--- src/rtl/rr_grant_fsm.sv ---
// Round-robin grant controller: shares one single-owner resource among N requesters,
// with a per-grant hold limit and a two-cycle release gap between owners.
module rr_grant_fsm #(
    parameter int  N        = 4,
    parameter int  MAX_HOLD = 8,
    localparam int ID_W     = (N > 2) ? $clog2(N) : 1,
    localparam int HC_W     = $clog2(MAX_HOLD + 1)
) (
    input  logic            clk,
    input  logic            reset,
    input  logic [N-1:0]    req,
    output logic [N-1:0]    gnt,
    output logic [ID_W-1:0] gnt_id,
    output logic            busy,
    output logic            timeout,
    output logic [1:0]      state_dbg
);

    // Handshake: req[i] is a level; requester i owns the resource while gnt[i] is high
    // and keeps ownership only as long as it holds req[i] high, up to MAX_HOLD cycles.

    typedef enum logic [1:0] {
        ST_IDLE    = 2'd0,
        ST_GRANT   = 2'd1,
        ST_RELEASE = 2'd2
    } state_e;

    localparam logic [HC_W-1:0] HC_ONE  = HC_W'(1);
    localparam logic [HC_W-1:0] HC_MAX  = HC_W'(MAX_HOLD);
    localparam logic [ID_W-1:0] ID_LAST = ID_W'(N - 1);
    localparam logic [ID_W:0]   N_WIDE  = (ID_W + 1)'(N);

    state_e          state_q, state_d;
    logic [ID_W-1:0] owner_q, owner_d;
    logic [ID_W-1:0] ptr_q, ptr_d;
    logic [HC_W-1:0] hold_cnt_q, hold_cnt_d;
    logic            timeout_q, timeout_d;

    logic            win_valid;
    logic [ID_W-1:0] win_id;
    logic [ID_W-1:0] owner_next;

    always_ff @(posedge clk) begin
        if (reset) begin
            state_q    <= ST_IDLE;
            owner_q    <= '0;
            ptr_q      <= '0;
            hold_cnt_q <= '0;
            timeout_q  <= 1'b0;
        end else begin
            state_q    <= state_d;
            owner_q    <= owner_d;
            ptr_q      <= ptr_d;
            hold_cnt_q <= hold_cnt_d;
            timeout_q  <= timeout_d;
        end
    end

    // First set request at or above ptr, wrapping from N-1 back to 0.
    always_comb begin : winner_search
        logic [ID_W:0] sum;
        win_valid = 1'b0;
        win_id    = '0;
        sum       = '0;
        for (int i = 0; i < N; i++) begin
            sum = {1'b0, ptr_q} + (ID_W + 1)'(i);
            if (sum >= N_WIDE) begin
                sum = sum - N_WIDE;
            end
            if (!win_valid && req[sum[ID_W-1:0]]) begin
                win_valid = 1'b1;
                win_id    = sum[ID_W-1:0];
            end
        end
    end

    assign owner_next = (owner_q == ID_LAST) ? '0 : owner_q + ID_W'(1);

    always_comb begin
        state_d    = state_q;
        owner_d    = owner_q;
        ptr_d      = ptr_q;
        hold_cnt_d = hold_cnt_q;
        timeout_d  = 1'b0;
        case (state_q)
            ST_IDLE: begin
                if (win_valid) begin
                    state_d    = ST_GRANT;
                    owner_d    = win_id;
                    hold_cnt_d = HC_ONE;
                end
            end
            ST_GRANT: begin
                // A voluntary drop wins over the hold limit when both happen together.
                if (!req[owner_q]) begin
                    state_d = ST_RELEASE;
                end else if (hold_cnt_q == HC_MAX) begin
                    state_d   = ST_RELEASE;
                    timeout_d = 1'b1;
                end else begin
                    hold_cnt_d = hold_cnt_q + HC_ONE;
                end
            end
            ST_RELEASE: begin
                state_d = ST_IDLE;
                ptr_d   = owner_next;
            end
            default: begin
                state_d = ST_IDLE;
            end
        endcase
    end

    always_comb begin
        gnt       = '0;
        gnt_id    = '0;
        busy      = 1'b0;
        timeout   = timeout_q;
        state_dbg = state_q;
        if (state_q == ST_GRANT) begin
            gnt[owner_q] = 1'b1;
            gnt_id       = owner_q;
            busy         = 1'b1;
        end
    end

endmodule

--- config.mk ---
export PLATFORM = ihp-sg13g2
export DESIGN_NAME = rr_grant_fsm
export DESIGN_NICKNAME = d
export VERILOG_FILES = /design/src/rtl/rr_grant_fsm.sv
export SDC_FILE = /design/constraint.sdc
export NUM_CORES = 1
export LEC_CHECK = 0
export BUFFER_PORTS_ARGS = -buffer_cell sg13g2_buf_4
export CAP_MARGIN = 20
export CORE_AREA = 20 20 83 86
export CTS_CLUSTER_SIZE = 4
export DETAILED_ROUTE_END_ITERATION = 10
export DIE_AREA = 0 0 103 106
export PLACE_DENSITY = 0.59
export SYNTH_ARGS = -nofsm -noshare
export SYNTH_HDL_FRONTEND = slang
export SYNTH_SLANG_ARGS = --single-unit
--- constraint.sdc ---
create_clock -name clk -period 3 [get_ports clk]
set_clock_uncertainty 0.15 [all_clocks]
set_input_delay 0.6 -clock clk [delete_from_list [all_inputs] [get_ports clk]]
set_output_delay 0.6 -clock clk [all_outputs]
set_load 0.1 [all_outputs]
# Word level (Yosys, flattened, before mapping)

Index checks and enable logic that the tools add are counted.
W data, S select, Z words.

Flip-flop bits (word level): 11
Input port bits: 6
Output and inout port bits: 10
Word-level logic and storage cells: 84

Add/subtract/negate cells: 9
$lt $le $gt $ge: 10
Equality and inequality tests: 8
Multiplexer cells: 37
Bitwise operators: 2
Reduce and logical (&&, ||, !) cells: 13

Operator list:

| kind                  | number |
|---|---|
| $mux W2               | 13 |
| $mux W4               | 4 |
| $lt A2 B3 Y1 const B  | 5 |
| $mux W1               | 12 |
| $bmux W1 S2           | 5 |
| $ge A3 B3 Y1 const B  | 3 |
| $pmux W4 S2           | 1 |
| $sub A2 B1 Y2 const B | 4 |
| $add A2 B2 Y3 const B | 2 |
| $ne A2 B2 Y1 const B  | 3 |
| $add A4 B1 Y4 const B | 1 |
| $eq A2 B2 Y1 const B  | 2 |
| $eq A4 B4 Y1 const B  | 1 |
| $logic_and A1 B1 Y1   | 4 |
| $pmux W2 S2           | 1 |
| $reduce_and A2 Y1     | 2 |
| $reduce_and A4 Y1     | 1 |
| $add A2 B1 Y3 const B | 1 |
| $ge A2 B3 Y1 const B  | 1 |
| $logic_not A1 Y1      | 3 |
| $ne A3 B3 Y1 const B  | 1 |
| $reduce_or A3 Y1      | 1 |
| $add A2 B1 Y2 const B | 1 |
| $demux W1 S2          | 1 |
| other kinds (5)       | 6 |

# Logic depth before layout (Yosys ltp)

Gate-level depths: netlist of the first run.

Depth after elaboration: 16
Gate-level depth with buffers: 5
Depth with buffers taken out: 5

# Worst setup path before layout of the first run

Ideal clock, no wire load.

Path kind: reg-to-output
From: register state_q[0], in the netlist state_dbg[0]
To: output gnt[1]
Arrival: 2.224 ns
Required time: 2.250 ns
Path slack: 0.026 ns
Cell stages (with the launch flop): 4
Path buffers: 0
Cells stage by stage: dfrbpq_1 -> nor2b_2 -> and2_1 -> nor2b_1

Cells in the longest elaborated chain, start to end: 2

RTL lines:

| what                   | RTL line | source |
|---|---|---|
| from (decl)            | 33       | `state_e state_q, state_d;` |
| from (signal assigned) | 51       | `state_q <= state_d;` |
| $eq A2 B1 Y1           | 120      | `if (state_q == ST_GRANT) begin` |
| $mux W4                | 120      |  |
| to (decl)              | 12       | `output logic [N-1:0] gnt,` |

Every way passes these cells.

# Final worst setup path of the first run

Same ends and word-level chain as after synthesis.

==> results by group, run 1 <==
STA
  – Smallest hold slack: 173.0 ps
  – Final WS setup: 1196 ps
  – Setup TNS: 0 ps
  – Final hold violations: 0
  – Setup violators final: 0
  – Fin. max-slew vios: 0
  – Tcrit/Tclk final: 0.6015
  – Fmax: 554.2 MHz
  – Max-fanout violation count: 0
  – Rel. slew slack: 0.8936
  – Final Critical Period: 1804 ps
  – Least-Margin Pin Slew: 266.7 ps
  – RSZ-0062 raised after global routing: no

Yosys
  – Yosys Warn Count: 1
  – Mean post-synth cell area: 15.17 µm²
  – Yosys reg bits: 11
  – Syn Std Cell Area: 1183 µm²
  – Post-synth cell types: 27
  – Share of the yosys chip area belonging to registers: 0.4556
  – Top_reg_cell synth: dfrbpq_1
  – Mapped Cells: 78

Layout
  – Final net count: 114
  – Area Growth Syn to Fin: 27.30%
  – Antenna Cells: 0
  – Share of layout cells above drive strength 1: 0.2056
  – Filler cells: 243
  – Commonest non-fill, non-tap cell in the layout: buf_4
  – Final instance area: 1506 µm²
  – Most frequent cells in the layout: 15 x buf_4, 11 x dfrbpq_1, 11 x tiehi

GRT
  – First-pass GRT wire length: 3657 µm
  – GRT Util Overall: 0.03140
  – Initial antenna violation count: 0
  – Total grt overflow: 0
  – Vias in the first global route: 599
  – Largest net degree at the start of global routing: 8

Pwr
  – Total power: 340.4 µW
  – Leakage: 0.1491 µW
  – Peak VDD IR: 0.8554 mV
  – Pwr Density: 226.1 nW/µm²

Critical path
  – FF-to-FF setup slack: 1710 ps
  – Req. time, crit path: 2250 ps
  – CP startpoint: state_dbg[0]
  – Worst Path Max Fanout: 7
  – Critical path class: flop to primary output
  – R2R cell count: 5
  – RR Startpoint: owner_q[1]
  – Crit path launch type: flop
  – Reg-to-Reg End: hold_cnt_q[1]
  – CP endpoint kind: primary output
  – Critical path data arrival time: 1050 ps

CTS
  – Clock sinks: 11
  – Clock buffer depth: 2
  – CTS clock-pin slew for the worst setup and hold paths: 70 ps
  – # H-tree levels: 1
  – CTS root buffer: buf_2
  – Postcts setup bufs: 0
  – Cts repair resizes: 0
  – CTS tree: done
  – TritonCTS buffer count: 3
  – Worst-skew pair later-pin latency: 170 ps
  – Post-cts hold buffer count: 0

Floorplan
  – Tap cell count: 0
  – Rows: 16
  – IO Pins: 16
  – Core area: 3774 µm²
  – Die W: 103 µm
  – Die Area: 10920 µm²
  – Die Ht: 106 µm
  – Initial core utilization: 0.3135

Hold path
  – Hold WC Path Type: flop to flop
  – Hold depth: 2
  – Hold EP: ptr_q[0]
  – Hold_sp: ptr_q[0]

Drt
  – Metal4 wire length: 52 µm
  – Initial detailed-routing violation count: 15
  – Metal2 WL: 1167 µm
  – Routed vias: 589
  – WL per Instance: 21.09 µm
  – DR vias/cell: 5.505
  – Metal3 WL: 1036 µm
  – # DRC: 0
  – Final ANT Viol Nets: 0
  – Final wirelength: 2257 µm
  – DRT Pass-1 Iters: 2

Placement
  – Area after DPL: 1473 µm²
  – DP HPWL: 1778 µm
  – Final GP Congestion: 0.5102
  – Port bufs: 15
  – Placement Setup Slack: 1377 ps

Outcome
  – Status: finished clean

Job
  – Max_cap viols: 0
-- worst max-delay path by stage --
stage	to	slack [ps]
CTS	gnt[1]	1160
floorplan	gnt[1]	30
detailed placement	gnt[1]	1380
finish	gnt[1]	1200
global route	gnt[0]	1090
global placement	gnt[0]	1380
-- per-stage QoR --
step,std cells,utilization
final,107,0.3990
after global routing,107,0.3990
after CTS,107,0.3990
after detailed placement,103,0.3904
after global placement,103,0.3904
after floorplan,88,-
-- synth_stat cells, drive strengths merged (2+ instances only) --
library cell,number,share of area
nand2,5,0.031
a21oi,11,0.089
nand2b,3,0.023
o21ai,4,0.031
or3,2,0.021
inv,6,0.028
a22oi,3,0.028
dfrbpq,11,0.46
nor3,4,0.031
nor2b,3,0.026
nor2,11,0.071
and2,4,0.032
-- cells by family (layout without fill, tap and decap cells) --
logic type,Yosys count,after routing,synth area share
AO/OA/AOI/OAI,20,20,0.1702
XOR/XNOR,1,1,0.01227
buffers and inverters,7,26,0.03375
flip-flops,11,11,0.4556
multiplexers,2,2,0.04755
other,1,11,0.006136
AND/OR/NAND/NOR,36,36,0.2746
-- power breakdown --
group          switching (µW)  total [µW]  internal [µW]
Combinational            49.0        74.2           25.2
Clock                    32.4        53.6           21.1
Sequential               6.84         213            206
Total                    88.2         340            252
-- flip-flops by register name (all words and copies together), names as in the netlist --
register    cells
state_dbg       2
hold_cnt_q      4
timeout         1
ptr_q           2
owner_q         2
-- worst max-delay path: stages, from the launching register on --
cell      delay, ps
dfrbpq_1        240
nor2b_2         210
and2_1          150
nor2b_1         110
buf_4           180
-- per-layer routing --
layer	share of wire	track usage	vias to the layer above
Metal5	0	0	-
Metal1	-	-	329
Metal4	0.023	0	0
Metal2	0.52	0.08506	252
Metal3	0.46	0.04641	8
-- layout make-up --
type                            instances  area, µm²  share of cell area
Inverter                                6      32.66             0.02169
Sequential cell                        11      538.9              0.3578
Clock buffer                            3      27.22             0.01807
Multi-Input combinational cell         59      596.9              0.3964
Timing Repair Buffer                   16      225.0              0.1494
Clock inverter                          1      5.443            0.003614
Tie cell                               11      79.83             0.05301
Power figures use the tool's default switching activity.
==> run 2: changes to the inputs <==
Clock period 3 ns to 1.9 ns, I/O delays scaled along.
==> run 2 against run 1 <==
  * Design area rose by 1.6%
  * Highest routed layer unchanged
  * Power rose by 59%
  * Largest cell class unchanged
  * Global-route usage down 0.087 points
  * Critical endpoint unchanged
  * Non-clock buffer count unchanged
  * Via count down 2.4%
  * Core utilization grew 0.62 points
  * Routed wire length fell by 0.35%
  * Setup slack got worse by 830 ps
  * Sequential share of layout area decreased by 0.31 points
==> results by group, run 2 (synthesized netlist as in run 1, its figures left out) <==
Floorplan
  – Core area: 3774 µm² (unchanged)
  – Rows: 16 (unchanged)
  – IO Pins: 16 (unchanged)
  – Initial core utilization: 0.3135 (unchanged)
  – Tap cell count: 0 (unchanged)
  – Die Ht: 106 µm (unchanged)
  – Die W: 103 µm (unchanged)
  – Die Area: 10920 µm² (unchanged)

Placement
  – Port bufs: 15 (unchanged)
  – Placed insts: 103 (unchanged)
  – Final GP Congestion: 0.4862 (-4.7%)
  – Area after DPL: 1497 µm² (+1.6%)
  – DP HPWL: 1819 µm (+2.3%)

GRT
  – Total grt overflow: 0 (unchanged)
  – Vias in the first global route: 588 (-1.8%)
  – Largest net degree at the start of global routing: 8 (unchanged)
  – GRT Util Overall: 0.03054 (-0.0008670)
  – First-pass GRT wire length: 3549 µm (-3.0%)
  – Initial antenna violation count: 0 (unchanged)

Layout
  – Filler cells: 246 (+1.2%)
  – Final instance area: 1530 µm² (+1.6%)
  – Area Growth Syn to Fin: 29.29%
  – Largest register by flop count: hold_cnt_q
  – Final net count: 114 (unchanged)
  – Number of flip-flops in the largest register: 4 (unchanged)
  – Post-Layout Cell Count: 107 (unchanged)
  – Antenna Cells: 0 (unchanged)
  – Share of layout cells above drive strength 1: 0.2804 (+0.07477)
  – Commonest non-fill, non-tap cell in the layout: buf_4
  – Most frequent cells in the layout: 15 x buf_4, 11 x tiehi, 10 x nor2_1, 10 x a21oi_1, 9 x dfrbpq_1

CTS
  – CTS clock-pin slew for the worst setup and hold paths: 70 ps (about the same)
  – Worst-skew pair later-pin latency: 170 ps (about the same)
  – Clock buffer depth: 2 (unchanged)
  – CTS tree: done
  – # H-tree levels: 1 (unchanged)
  – Cts repair resizes: 0 (unchanged)
  – Clock sinks: 11 (unchanged)
  – CTS root buffer: buf_2
  – Postcts setup bufs: 0 (unchanged)
  – Post-cts hold buffer count: 0 (unchanged)
  – TritonCTS buffer count: 3 (unchanged)

Pwr
  – Pint: 400.3 µW (+59%)
  – Logic pwr share: 0.218 (about the same)
  – Net switching power figure: 140.7 µW (+59%)
  – Leakage: 0.1454 µW (-2.5%)
  – Peak VDD IR: 1.179 mV (+38%)
  – Pwr Density: 353.8 nW/µm² (+57%)
  – Switching share of power: 0.2600 (+0.0008776)
  – Clock Power Share: 0.157 (about the same)
  – Total power: 541.1 µW (+59%)
  – Reg power frac: 0.625 (about the same)

Drt
  – DR vias/cell: 5.374 (-2.4%)
  – Final wirelength: 2249 µm (-0.35%)
  – Final ANT Viol Nets: 0 (unchanged)
  – Routed vias: 575 (-2.4%)
  – DRT Pass-1 Iters: 4 (+2)
  – WL per Instance: 21.02 µm (-0.35%)
  – # DRC: 0 (unchanged)
  – Initial detailed-routing violation count: 34 (+19)

Hold path
  – Hold WC Path Type: flop to flop
  – Hold depth: 2 (unchanged)

Critical path
  – Critical path class: flop to primary output
  – Critical path data arrival time: 1000 ps (-50 ps)
  – CP endpoint kind: primary output
  – Worst Path Max Fanout: 7 (unchanged)
  – Crit path launch type: flop
  – Req. time, crit path: 1370 ps (-880 ps)
  – R2R cell count: 5 (unchanged)

Job
  – Max_cap viols: 0 (unchanged)

Outcome
  – Status: finished clean

STA
  – Rel. slew slack: 0.9000 (+0.006423)
  – Final Critical Period: 1535 ps
  – Fmax: 651.5 MHz
  – Least-Margin Pin Slew: 250.6 ps (-16.10 ps)
  – Final hold violations: 0 (unchanged)
  – RSZ-0062 raised after global routing: no
  – Setup violators final: 0 (unchanged)
  – Tcrit/Tclk final: 0.8079
  – Smallest hold slack: 172.2 ps (-0.8440 ps)
  – Max-fanout violation count: 0 (unchanged)
  – Fin. max-slew vios: 0 (unchanged)
## run 2: changes by cell type in the layout (fill, tap and decap cells not counted)
cell	delta
and2_1	-3
and2_2	+3
dfrbpq_1	-2
dfrbpq_2	+2
nor2b_1	-2
nor2b_2	+2
nor3_1	-1
nor3_2	+1
## run 2: final cells by class
type / instances / area (µm²) / share of cell area
timing repair buffer: 16 / 225.0 / 0.1471
tie: 11 / 79.83 / 0.05219
clock buffer: 3 / 27.22 / 0.01779
inverter: 6 / 32.66 / 0.02135
clock inverter: 1 / 5.443 / 0.003559
multi-input combinational: 59 / 616.9 / 0.4033
sequential: 11 / 542.5 / 0.3547
## run 2: stage by stage
| step | utilization | setup WS [ps] | setup TNS [ps] |
|---|---|---|---|
| 4_1_cts | 0.4053 | 335.8 | 0 |
| 6_report | 0.4053 | 365.0 | 0 |
| 5_1_grt | 0.4053 | 278.7 | 0 |
| 3_3_place_gp | 0.3966 | 543.3 | 0 |
| 2_1_floorplan | - | -268.9 | -818.5 |
| 3_5_place_dp | 0.3966 | 542.4 | 0 |
## run 2: power groups by stage
stage	combinational, µW	clock (µW)	sequential (µW)
after floorplan	74.4	0	353
after global placement	118	0	344
after detailed placement	118	0	344
after CTS	119	90.3	338
after global routing	126	101	338
final	118	85.0	338
## run 2: layer usage
metal | share of wire | GRT usage | up-vias | routed length [µm]
Metal5 | 0 | 0 | - | 0
Metal2 | 0.53 | 0.08046 | 247 | 1191
Metal4 | 0.010 | 0 | 0 | 23
Metal3 | 0.46 | 0.04674 | 2 | 1035
Metal1 | - | - | 326 | -
## run 2: critical path: stages, from the launching register on
cell	delay, ps
dfrbpq_2	230
nor2b_2	180
and2_2	150
nor2b_2	100
buf_4	170
## run 2: worst paths after layout
check / from / to / slack [ps]
setup reg to reg: owner_q[1] / hold_cnt_q[1] / 610
setup / recovery: state_dbg[0] / gnt[1] / 370
hold / removal: hold_cnt_q[3] / hold_cnt_q[3] / 170
hold reg to reg: hold_cnt_q[3] / hold_cnt_q[3] / 170
==> run 3: changes to the inputs <==
Settings changed: PLACE_DENSITY 0.59 to 0.61.
Clock period 1.9 ns to 1.35 ns, I/O delays scaled along.
==> run 3 against run 2 <==
  * Clock power rose by 38%
  * First-iteration DRC count fell by 53%
  * Critical endpoint unchanged
  * Design area rose by 6.0%
  * Core utilization rose by 2.5 points
  * Critical path type unchanged
  * Register-to-register slack got worse by 460 ps
  * Power rose by 43%
==> results by group, run 3 (synthesized netlist as in run 1, its figures left out) <==
Layout
  – Area Growth Syn to Fin: 37.12%
  – Final instance area: 1622 µm² (+6.0%)
  – Antenna Cells: 0 (unchanged)
  – Final net count: 120 (+5.3%)
  – Number of flip-flops in the largest register: 4 (unchanged)
  – Largest register by flop count: hold_cnt_q
  – Most frequent cells in the layout: 11 x tiehi, 11 x buf_4, 10 x a21oi_1
  – Filler cells: 251 (+2.0%)
  – Share of layout cells above drive strength 1: 0.2920 (+0.01166)

Critical path
  – Req. time, crit path: 930 ps (-440 ps)
  – Reg-to-Reg End: hold_cnt_q[0]
  – Crit path launch type: flop
  – CP endpoint kind: primary output
  – Critical path data arrival time: 890 ps (-110 ps)
  – R2R cell count: 5 (unchanged)
  – FF-to-FF setup slack: 150 ps (-460 ps)
  – Worst Path Max Fanout: 6 (-1)
  – Most Frequent Cell on Critical Path: nor2b_2
  – RR Startpoint: owner_q[1]
  – Cell chain of the critical path: nor2b_2 -> and2_2 -> nor2b_2 -> buf_8
  – Critical path class: flop to primary output
  – CP max-delay cell: dfrbpq_2
  – Worst path max stage delay: 200 ps (-30 ps)

STA
  – Final WS setup: 36.00 ps (-329.0 ps)
  – Rel. slew slack: 0.8874 (-0.01269)
  – Max-fanout violation count: 0 (unchanged)
  – Fin. max-slew vios: 0 (unchanged)
  – Final hold violations: 0 (unchanged)
  – Tcrit/Tclk final: 0.9733
  – Least-Margin Pin Slew: 282.4 ps (+31.82 ps)
  – Setup violators final: 0 (unchanged)
  – Final Critical Period: 1314 ps
  – Fmax: 761.0 MHz
  – RSZ-0062 raised after global routing: yes

Drt
  – Metal4 wire length: 16 µm (-30%)
  – Routed vias: 602 (+4.7%)
  – Final ANT Viol Nets: 0 (unchanged)
  – Final wirelength: 2290 µm (+1.8%)
  – Metal2 WL: 1264 µm (+6.1%)
  – WL per Instance: 20.27 µm (-3.6%)
  – Initial detailed-routing violation count: 16 (-53%)
  – DR vias/cell: 5.327 (-0.86%)
  – DRT Pass-1 Iters: 4 (unchanged)
  – # DRC: 0 (unchanged)
  – Metal3 WL: 1008 µm (-2.6%)

CTS
  – Clock sinks: 11 (unchanged)
  – TritonCTS buffer count: 3 (unchanged)
  – Worst-skew pair later-pin latency: 160 ps (about the same)
  – CTS tree: done
  – CTS clock-pin slew for the worst setup and hold paths: 70 ps (about the same)
  – # H-tree levels: 1 (unchanged)
  – CTS root buffer: buf_2
  – Clock buffer depth: 2 (unchanged)

GRT
  – Vias in the first global route: 646 (+9.9%)
  – Initial antenna violation count: 0 (unchanged)
  – GRT Util Overall: 0.03169 (+0.001156)
  – Largest net degree at the start of global routing: 8 (unchanged)
  – First-pass GRT wire length: 3823 µm (+7.7%)
  – Total grt overflow: 0 (unchanged)

Hold path
  – Hold_sp: reset
  – Hold EP: hold_cnt_q[1]
  – Hold WC Path Type: input pin to flop
  – Hold depth: 2 (unchanged)

Placement
  – DP HPWL: 1874 µm (+3.0%)
  – Final GP Congestion: 0.4878 (+0.33%)
  – Area after DPL: 1531 µm² (+2.3%)
  – Placement Setup Slack: 111.6 ps (-430.8 ps)
  – Port bufs: 15 (unchanged)

Floorplan
  – Core area: 3774 µm² (unchanged)
  – Die Area: 10920 µm² (unchanged)
  – Rows: 16 (unchanged)
  – Tap cell count: 0 (unchanged)
  – Die Ht: 106 µm (unchanged)
  – Die W: 103 µm (unchanged)
  – Initial core utilization: 0.3135 (unchanged)
  – IO Pins: 16 (unchanged)

Outcome
  – Status: finished clean

Pwr
  – Leakage: 0.1412 µW (-2.9%)
  – Total power: 775.3 µW (+43%)
  – Pwr Density: 478.0 nW/µm² (+35%)
  – Peak VDD IR: 3.301 mV (+180%)

Job
  – Max_cap viols: 0 (unchanged)
[run 3: metal layers]
metal	vias up	share of wire	track usage
Metal1	339	-	-
Metal2	257	0.55	0.08552
Metal3	6	0.44	0.04707
Metal4	0	0.0070	0
Metal5	-	0	0
[run 3: power breakdown]
| group | internal [µW] | switching, µW |
|---|---|---|
| Sequential | 459 | 12.4 |
| Clock | 46.8 | 69.7 |
| Combinational | 69.3 | 118 |
| Total | 575 | 200 |
[run 3: worst max-delay path, delay by kind of cell (launching register included)]
family        cells  cell delay [ps]
buf+inv           1              120
flops             1              200
simple gates      3              410
[run 3: area by class of cell]
cell class | count | area [µm²] | share of cell area
Clock inverter | 1 | 5.443 | 0.003356
Tie cell | 11 | 79.83 | 0.04922
Timing Repair Buffer | 22 | 304.8 | 0.1879
Sequential cell | 11 | 542.5 | 0.3345
Inverter | 6 | 34.47 | 0.02125
Clock buffer | 3 | 27.22 | 0.01678
Multi-Input combinational cell | 59 | 627.8 | 0.3870
[run 3: through the flow]
step,hold slack (ps),utilization,instances,setup TNS [ps]
after floorplan,133.6,-,88,-4071
after global placement,146.2,0.4058,106,0
after detailed placement,147.8,0.4058,106,0
after CTS,102.5,0.4260,111,-3.207
after global routing,95.04,0.4298,113,-106.3
final,104.6,0.4298,113,0
[run 3: worst max-delay path by stage]
stage	startpoint	to	slack [ps]	cells past startpoint
after floorplan	state_dbg[0]	gnt[1]	-710	3
after global placement	req[1]	hold_cnt_q[0]	120	6
after detailed placement	req[1]	hold_cnt_q[0]	110	6
after CTS	state_dbg[0]	gnt[1]	-3	4
after global routing	state_dbg[0]	gnt[1]	-40	4
final	state_dbg[0]	gnt[1]	40	4
[run 3: timing repair]
item / in CTS / in global routing
endpoints found under the setup margin: 4 / 5
hold buffers: 0 / 0
resized for setup: 4 / 0
pin swaps: 0 / 1
setup buffers: 1 / 2
